<file path="config.mk">
export PLATFORM = ihp-sg13g2
export DESIGN_NAME = event_latch_server
export DESIGN_NICKNAME = d
export VERILOG_FILES = /design/src/rtl/event_pkg.sv /design/src/rtl/event_flag_bank.sv /design/src/rtl/event_latch_server.sv
export SDC_FILE = /design/constraint.sdc
export NUM_CORES = 1
export LEC_CHECK = 0
export ABC_AREA = 0
export BUFFER_PORTS_ARGS = -buffer_cell sg13g2_buf_2
export CAP_MARGIN = 20
export CORE_AREA = 18 18 81 84
export CTS_CLUSTER_SIZE = 4
export DETAILED_ROUTE_END_ITERATION = 7
export DIE_AREA = 0 0 99 102
export PLACE_DENSITY = 0.51
export SLEW_MARGIN = 20
export SYNTH_ARGS = -nofsm -noshare
export SYNTH_HDL_FRONTEND = slang
export SYNTH_HIERARCHICAL = 1
export SYNTH_SLANG_ARGS = --single-unit
</file>
<file path="constraint.sdc">
create_clock -name clk -period 2.2 [get_ports clk]
set_clock_uncertainty 0.2 [all_clocks]
set_input_delay 0.22 -clock clk [delete_from_list [all_inputs] [get_ports clk]]
set_output_delay 0.22 -clock clk [all_outputs]
set_load 0.01 [all_outputs]
</file>
<file path="src/rtl/event_pkg.sv">
// event_pkg: shared FSM state type and lowest-index priority encoder for the event latch server.
package event_pkg;
  typedef enum logic [1:0] {IDLE, PRESENT, HOLD} state_t;
  typedef struct packed {
    logic       found;
    logic [3:0] idx;
  } sel_t;
  function automatic sel_t lowest_set(input logic [15:0] v);
    sel_t s;
    s = '0;
    for (int i = 15; i >= 0; i--)
      if (v[i]) begin
        s.found = 1'b1;
        s.idx   = 4'(i);
      end
    return s;
  endfunction
endpackage

</file>
<file path="src/rtl/event_flag_bank.sv">
// event_flag_bank: N synchronous set/reset flags with optional edge detect and clear-dominant update.
module event_flag_bank #(
  parameter int N    = 4,
  parameter bit EDGE = 1
) (
  input  logic         clk,
  input  logic         res,
  input  logic [N-1:0] ev,
  input  logic [N-1:0] clr,
  input  logic [N-1:0] ack_clear,
  output logic [N-1:0] pending
);
  logic [N-1:0] r_ev_d, r_pending, w_set;
  assign w_set   = EDGE ? ev & ~r_ev_d : ev;
  assign pending = r_pending;
  always_ff @(posedge clk) begin
    if (res) begin
      r_pending <= '0;
      r_ev_d    <= '0;
    end else begin
      r_pending <= ~(clr | ack_clear) & (r_pending | w_set);
      r_ev_d    <= ev;
    end
  end
endmodule

</file>
<file path="src/rtl/event_latch_server.sv">
// event_latch_server: latches event flags and serves them by fixed priority over a 4-phase req/ack handshake.
module event_latch_server
  import event_pkg::*;
#(
  parameter  int N     = 4,
  parameter  bit EDGE  = 1,
  localparam int IDX_W = $clog2(N)
) (
  input  logic             clk,
  input  logic             res,
  input  logic [N-1:0]     ev,
  input  logic [N-1:0]     clr,
  input  logic [N-1:0]     mask,
  output logic [N-1:0]     pending,
  output logic             req,
  output logic [IDX_W-1:0] idx,
  input  logic             ack,
  output logic             busy
);
  state_t           r_state, w_next;
  logic [IDX_W-1:0] r_idx, w_next_idx;
  logic             r_req;
  logic [N-1:0]     w_ack_clear;
  sel_t             w_sel;
  event_flag_bank #(.N(N), .EDGE(EDGE)) u_bank (
    .clk(clk), .res(res), .ev(ev), .clr(clr), .ack_clear(w_ack_clear), .pending(pending)
  );
  assign w_sel       = lowest_set(16'(pending & ~mask));
  assign w_ack_clear = (r_state == PRESENT && ack) ? N'(1) << r_idx : '0;
  always_comb begin
    w_next     = r_state;
    w_next_idx = r_idx;
    if (r_state == IDLE && w_sel.found) begin
      w_next     = PRESENT;
      w_next_idx = IDX_W'(w_sel.idx);
    end
    if (r_state == PRESENT)
      w_next = ack ? HOLD : (clr[r_idx] || mask[r_idx]) ? IDLE : PRESENT;
    if (r_state == HOLD)
      w_next = ack ? HOLD : IDLE;
  end
  always_ff @(posedge clk) begin
    if (res) begin
      r_state <= IDLE;
      r_idx   <= '0;
      r_req   <= 1'b0;
    end else begin
      r_state <= w_next;
      r_idx   <= w_next_idx;
      r_req   <= (w_next == PRESENT);
    end
  end
  assign req  = r_req;
  assign idx  = r_idx;
  assign busy = (r_state != IDLE);
endmodule
</file>
# Yosys cells after proc, flatten, opt, wreduce, memory -nomap -nowiden
# Cells that the tools add are included.
# op_classes
n_lt_le_gt_ge	1
n_eq_ne	3
n_shift	1
n_mux	27
bitwise	8
reduce_logical	5
# op_table
cell	count
$mux W5	16
$and A4 B16 Y16	1
$not A4 Y16	1
$mux W2	5
$and A4 B4 Y4	2
$not A4 Y4	2
$or A4 B4 Y4	2
$bmux W1 S2	2
$eq A2 B1 Y1 const B	2
$mux W4	1
$shl A1 B2 Y4 const A	1
$lt A2 B3 Y1 const B	1
$mux W1	3
$eq A2 B2 Y1 const B	1
$logic_and A1 B1 Y1	2
$logic_not A2 Y1	1
$reduce_bool A2 Y1	1
$logic_or A1 B1 Y1	1
# word_totals
register_bits	13
in_bits	15
out_inout_bits	8
wordCells	50

# Logic depth before layout (Yosys ltp)
# Gate-level depths: netlist (run 1).
# depth
word_depth	23
depth_mapped	5
ltp_nobuf	5

# Cells and area by module
# Netlist (run 1), hierarchy kept.
# modules_own_cells
module	instances	cells_per_inst	area_each_um2	seq_area_each_um2
event_latch_server	1	45	636.9	244.9
event_flag_bank	1	29	602.4	391.9

# Least setup slack after synthesis (run 1)
# No wires, ideal clock.
# synth_timing
path_type	reg-to-reg
startpoint	register r_idx[0], in the netlist idx[0]
endpoint	register r_req, in the netlist req
setup_ps	134
arrival_time_ps	703
required_ps	1866
setup_slack_ps	1163
stages_incl_launch_ff	6
n_path_buf	0
synth_period_minus_slack_ps	1037
cell_sequence	dfrbpq_1 inv_4 nor3_1 nor4_1 a21oi_2 nor4_2
# synth_via
elab_chain_cells	8
elab_cells_between_ends	10
classes_between	eq/ne: 1; mux: 8; reduce/logical: 1
# synth_lines
element	line	text
start: declaration	event_latch_server.sv:21	logic [IDX_W-1:0] r_idx, w_next_idx;
start signal: assignment	event_latch_server.sv:49	r_idx <= w_next_idx;
$bmux W1 S2	event_latch_server.sv:38	w_next = ack ? HOLD : (clr[r_idx] || mask[r_idx]) ? IDLE : PRESENT;
$mux W1 (implied by the code)	event_latch_server.sv:38	
$logic_or A1 B1 Y1 *	event_latch_server.sv:38	
$mux W1 *	event_latch_server.sv:38	
$mux W2 *	event_latch_server.sv:38	
$mux W2 *	event_latch_server.sv:37	if (r_state == PRESENT)
$mux W2 *	event_latch_server.sv:39	if (r_state == HOLD)
$eq A2 B1 Y1 *	event_latch_server.sv:50	r_req <= (w_next == PRESENT);
end signal: assignment	event_latch_server.sv:50	
end: declaration	event_latch_server.sv:22	logic r_req;
# Mark *: on every way between the ends. The rest lies on a longest branch, timed or not. The select of a mux whose other input is x is not followed.
# A chain may end at the register's enable or synchronous reset.

==> results.yml, run 1 <==
status:
  status: "complete, no violations"
job:
  maxCapViolations: 0
floorplanning:
  pin_count: 23
  num_tap_cells: 0
  coreArea_mm2: 0.00401
  die_x_um: 99
  die_area_mm2: 0.0101
  start_util_pct: 30.9
  num_rows: 17
  chipHeight_um: 102
final_layout:
  mostFrequentLayoutCells: "buf_2, dfrbpq_1, tiehi"
  area_growth_pct: 32.4
  final_common_cell: "buf_2"
  layout-drive-gt1-share_pct: 30.8
  insertedDiodeCount: 0
  nets: 133
  layoutNonFillerInstCount: 117
timing:
  drv_slew: 0
  worstMarginPinSlew_ns: 0.175
  fin_crit_sh_pct: 54.0
  hold_viol_final: 0
  setup_viol_count_final: 0
  max_slew_margin_pct: 93.0
  worst_slack_ns: 1.01
  setup_tns_ns: 0
  rsz0062_at_grt: "no"
  whs_ns: 0.0369
  period_minus_slack_ns: 1.19
  fmax_ghz: 0.841
  drv_fanout: 0
route:
  routed_wl_um: 2290
  vias: 549
  wl_per_cell_um: 19.6
  antenna_left: 0
  drt_iter0_markers: 55
  drc: 0
  dr.pass1.iters: 2
  vias_per_cell: 4.69
global_routing:
  track_usage_pct: 3.41
  metal2_usage_pct: 7.99
  grt_pass1_wl_um: 3630
  grt_start_max_net_pins: 8
  antenna_found_initial: 0
  grt_pass1_vias: 591
  metal3_usage_pct: 5.83
  grt-ovfl-total: 0
  metal4_usage_pct: 0
  busiest_layer: "Metal2"
placement:
  placed_cells: 108
  pre_cts_ws_ns: 1.04
  place_congestion: 0.487
  portBuffers: 22
  detailed_place_hpwl_um: 1910
clock_tree:
  cts-buffers-inserted: 3
  cts-root-buf: "buf_2"
  cts_setup_buffers: 0
  cts_tree: "done"
  htreeDepth: 1
  path_clk_slew_ns: 0.08
  clk_latency_ns: 0.17
  cts_sinks: 13
  clockBufferDepth: 2
critical_path:
  path_max_fanout: 7
  crit_slowest_cell: "dlygate4sd3_1"
  cpLargestDelayFamily: "buffers and inverters"
  setup.worst_path.end_class: "flop"
  crit_chain: "dlygate4sd3_1 -> buf_2 -> buf_1 -> or3_1 -> a21oi_2"
  critPathBufInv: 3
  arrival_ns: 1.05
  worstPathRequired_ns: 2.06
  worstSetupPathType: "input port to flop"
  start_kind: "input port"
  slowest_delay_ns: 0.36
logic_synthesis:
  synth_top_area_share_pct: 51.4
  synth.avg_cell_area_um2: 16.7
  seq_area_frac_synth_pct: 51.4
  yosysUniqueCellTypes: 19
  ys_ff_latch: 13
  synth_top_area_cell: "dfrbpq_1"
  netlist_instances: 74
  synth.cell_area_mm2: 0.00124
  synth_area_leaders: "dfrbpq_1, a21oi_2, nor3_1, nand2b_1, or3_1"
  yosysWarnings: 4
worst_hold_path:
  hold_path.class: "input port to flop"
power:
  power_leakage_nw: 153
  max-vdd-ir-drop_mv: 1.16
  power_density_mw_per_mm2: 285
## per-stage QoR
stage | area (um2) | util [%] | total power, mW
after detailed placement | 1530 | 38.1 | 0.391
after global placement | 1530 | 38.1 | 0.391
after floorplan | 1320 | - | 0.369
after global routing | 1640 | 40.9 | 0.490
after CTS | 1620 | 40.5 | 0.473
final | 1640 | 40.9 | 0.468
## worst register-to-register path: cells and delay by family, from the launching register on
| kind | cells | stage delay (ns) |
|---|---|---|
| AOI/OAI and AO/OA | 1 | 0.08 |
| muxes | 1 | 0.16 |
| and+or+nand+nor | 3 | 0.35 |
| DFF | 1 | 0.23 |
## cells by family after synthesis
logic type,after synthesis,share of synthesized area [%]
flops,13,51.4
buf+inv,7,3.51
mux,1,1.46
compound gates,9,9.66
other cells,2,1.17
simple gates,42,32.8
## sequential cells by signal, indices dropped and copies added, names as in the netlist
| register | count |
|---|---|
| u_bank/pending | 4 |
| u_bank/r_ev_d | 4 |
| idx | 2 |
| r_state | 2 |
| req | 1 |
## Yosys cell counts
master	instances
a21oi_1	1
a21oi_2	7
and2_1	2
dfrbpq_1	13
inv_1	6
inv_4	1
mux2_1	1
nand2_1	2
nand2b_1	8
nand3b_1	1
nor2_1	6
nor2b_1	5
nor3_1	9
nor4_1	1
nor4_2	1
o21ai_1	1
or2_2	2
or3_1	5
tiehi	2
## repair_timing
action	4_1_cts	5_1_grt
gates resized for setup	0	0
hold endpoints to repair	4	1
hold buffers	4	1
## report_power, final
group | switching (mW) | internal, mW | total [mW]
combinational | 0.0245 | 0.0303 | 0.0548
clock | 0.0499 | 0.0289 | 0.0789
sequential | 0.00496 | 0.329 | 0.334
## area by class of cell
class / count / area (um2)
tie: 13 / 94.3
inverter: 7 / 43.5
multi-input combinational: 52 / 544
sequential: 13 / 637
clock inverter: 1 / 5.44
fill: 267 / 2370
clock buffer: 3 / 27.2
timing repair buffer: 28 / 288
## worst paths after layout
kind / start / end / slack [ns] / cells after the start
worst min register to register: u_bank/pending[1]$_SDFF_PP0_ / u_bank/pending[1]$_SDFF_PP0_ / 0.12 / 2
worst max register to register: r_state[0]$_SDFF_PP0_ / idx[0]$_SDFFE_PP0P_ / 1.07 / 5
worst max-delay path: res / u_bank/pending[2]$_SDFF_PP0_ / 1.01 / 5
worst min-delay path: clr[1] / u_bank/pending[1]$_SDFF_PP0_ / 0.04 / 3
## layer usage
layer   up-vias  routed length (um)
Metal1      329                   -
Metal2      215                1240
Metal3        5                1020
Metal4        0                  20
Metal5        -                   0
No activity file was read; power rests on OpenSTA's default activity.
==> run 2, diff against run 1 <==
ABC_AREA = 1   (was 0)
PLACE_DENSITY = 0.53   (was 0.51)
clock period = 1.24 ns   (was 2.2 ns; I/O delays follow)
==> results.yml, run 2 <==
status:
  status: "complete, no violations"
clock_tree:
  path_clk_slew_ns: 0.08
  cts-root-buf: "buf_2"
  cts_tree: "done"
  cts-buffers-inserted: 3
  clk_latency_ns: 0.18
  cts_sinks: 13
  clockBufferDepth: 2
  cts_setup_buffers: 0
  postCtsResizedCells: 0
  htreeDepth: 1
critical_path:
  start_kind: "input port"
  r2r-start: "r_state[0]$_SDFF_PP0_"
  worstPathRequired_ns: 1.11
  setup.worst_path.end_class: "flop"
  arrival_ns: 1.05
  path_max_fanout: 8
  crit_start: "res"
  worstSetupPathType: "input port to flop"
worst_hold_path:
  hold_path.class: "input port to flop"
  hold_start: "mask[3]"
route:
  drc: 0
  vias: 674
  antenna_left: 0
  wl_per_cell_um: 17.7
  dr.pass1.iters: 4
  drt_iter0_markers: 31
  routed_wl_um: 2500
  vias_per_cell: 4.78
timing:
  fmax_ghz: 0.842
  drv_fanout: 0
  hold_viol_final: 0
  setup_viol_count_final: 0
  worstMarginPinSlew_ns: 0.204
  period_minus_slack_ns: 1.19
  worst_slack_ns: 0.0526
  rsz0062_at_grt: "no"
  max_slew_margin_pct: 91.9
  setup_tns_ns: 0
  fin_crit_sh_pct: 95.8
  whs_ns: 0.0437
  drv_slew: 0
floorplanning:
  pin_count: 23
  num_tap_cells: 0
  die_area_mm2: 0.0101
  num_rows: 17
  die_x_um: 99
  coreArea_mm2: 0.00401
  start_util_pct: 32.3
  chipHeight_um: 102
final_layout:
  fin_area_mm2: 0.00183
  area_growth_pct: 41.8
  layoutNonFillerInstCount: 141
  layout-drive-gt1-share_pct: 28.4
  mostFrequentLayoutCells: "buf_2, nor2_1, dlygate4sd3_1"
  final_common_cell: "buf_2"
  fin_util_pct: 45.7
  fillers: 270
  nets: 157
  insertedDiodeCount: 0
power:
  max-vdd-ir-drop_mv: 2.97
  power_leakage_nw: 142
  power_mw: 0.867
  power_density_mw_per_mm2: 473
placement:
  place_congestion: 0.510
  detailed_place_hpwl_um: 2060
  place_area_mm2: 0.00157
  pre_cts_ws_ns: 0.215
  portBuffers: 22
  placed_cells: 123
global_routing:
  track_usage_pct: 3.81
  grt_pass1_wl_um: 4140
  grt_pass1_vias: 717
  grt_start_max_net_pins: 9
  antenna_found_initial: 0
  grt-ovfl-total: 0
logic_synthesis:
  synth_top_area_cell: "dfrbpq_1"
  ys_ff_latch: 13
  synth.avg_cell_area_um2: 14.4
  netlist_instances: 90
  synth_comb_area_leader: "simple AND/OR/NAND/NOR gates"
  yosysUniqueCellTypes: 18
  synthXorXnorAreaFrac_pct: 0
  seq_area_frac_synth_pct: 49.2
  synth.cell_area_mm2: 0.00129
  synth_compound_area_share_pct: 7.57
  yosysWarnings: 4
  muxShareOfSynthArea_pct: 0
  synth_top_area_share_pct: 49.2
  yosysMostFrequentCell: "nor2_1"
  synth_top_flop_cell: "dfrbpq_1"
  synth_area_leaders: "dfrbpq_1, nor2_1, nand2_1, nand2_2, nor2_2"
  ys_top_cells_by_count: "nor2_1, dfrbpq_1, nand2_1"
  yosys.area_share.simple_pct: 36.5
job:
  maxCapViolations: 0
[run 2: repair_timing]
item	in CTS	in global routing
hold buffers	14	0
endpoints found under the setup margin	0	0
endpoints found under the hold margin	11	0
[run 2: worst max-delay path, stage by stage]
cell,delay (ns)
dlygate4sd3_1,0.36
buf_2,0.14
nor2b_1,0.07
dlygate4sd3_1,0.37
[run 2: power by group]
| group | total, mW | internal, mW | switching [mW] |
|---|---|---|---|
| clock network | 0.138 | 0.0512 | 0.0871 |
| logic | 0.131 | 0.0732 | 0.0573 |
| registers | 0.598 | 0.588 | 0.0105 |
[run 2: kinds of logic after synthesis]
logic type | after synthesis
AOI/OAI and AO/OA | 10
buffers and inverters | 11
DFF | 13
other | 2
and+or+nand+nor | 54
[run 2: final timing paths]
path         depth (start not counted)                      endpoint  slack [ns]
max reg2reg                          5  u_bank/pending[1]$_SDFF_PP0_        0.24
min reg2reg                          2  u_bank/pending[0]$_SDFF_PP0_        0.10
max                                  4   u_bank/r_ev_d[3]$_SDFF_PP0_        0.05
min                                  4           idx[1]$_SDFFE_PP0P_        0.04
[run 2: cell type report]
| type | instances | area, um2 | share of cell area, % |
|---|---|---|---|
| multi-input cells | 64 | 570 | 31.1 |
| flip-flops and latches | 13 | 637 | 34.7 |
| clock buffers | 3 | 27.2 | 1.48 |
| repair buffers | 36 | 428 | 23.3 |
| tie cells | 13 | 94.3 | 5.14 |
| clock inverters | 1 | 5.44 | 0.297 |
| inverters | 11 | 72.6 | 3.96 |
[run 2: per-layer routing]
layer,GRT usage [%],part of all wire [%],vias to the layer above,routed length (um)
Metal1,-,-,376,-
Metal2,9.40,54,272,1340
Metal3,6.13,44,20,1100
Metal4,0,1.4,6,35
Metal5,0,0.68,-,17
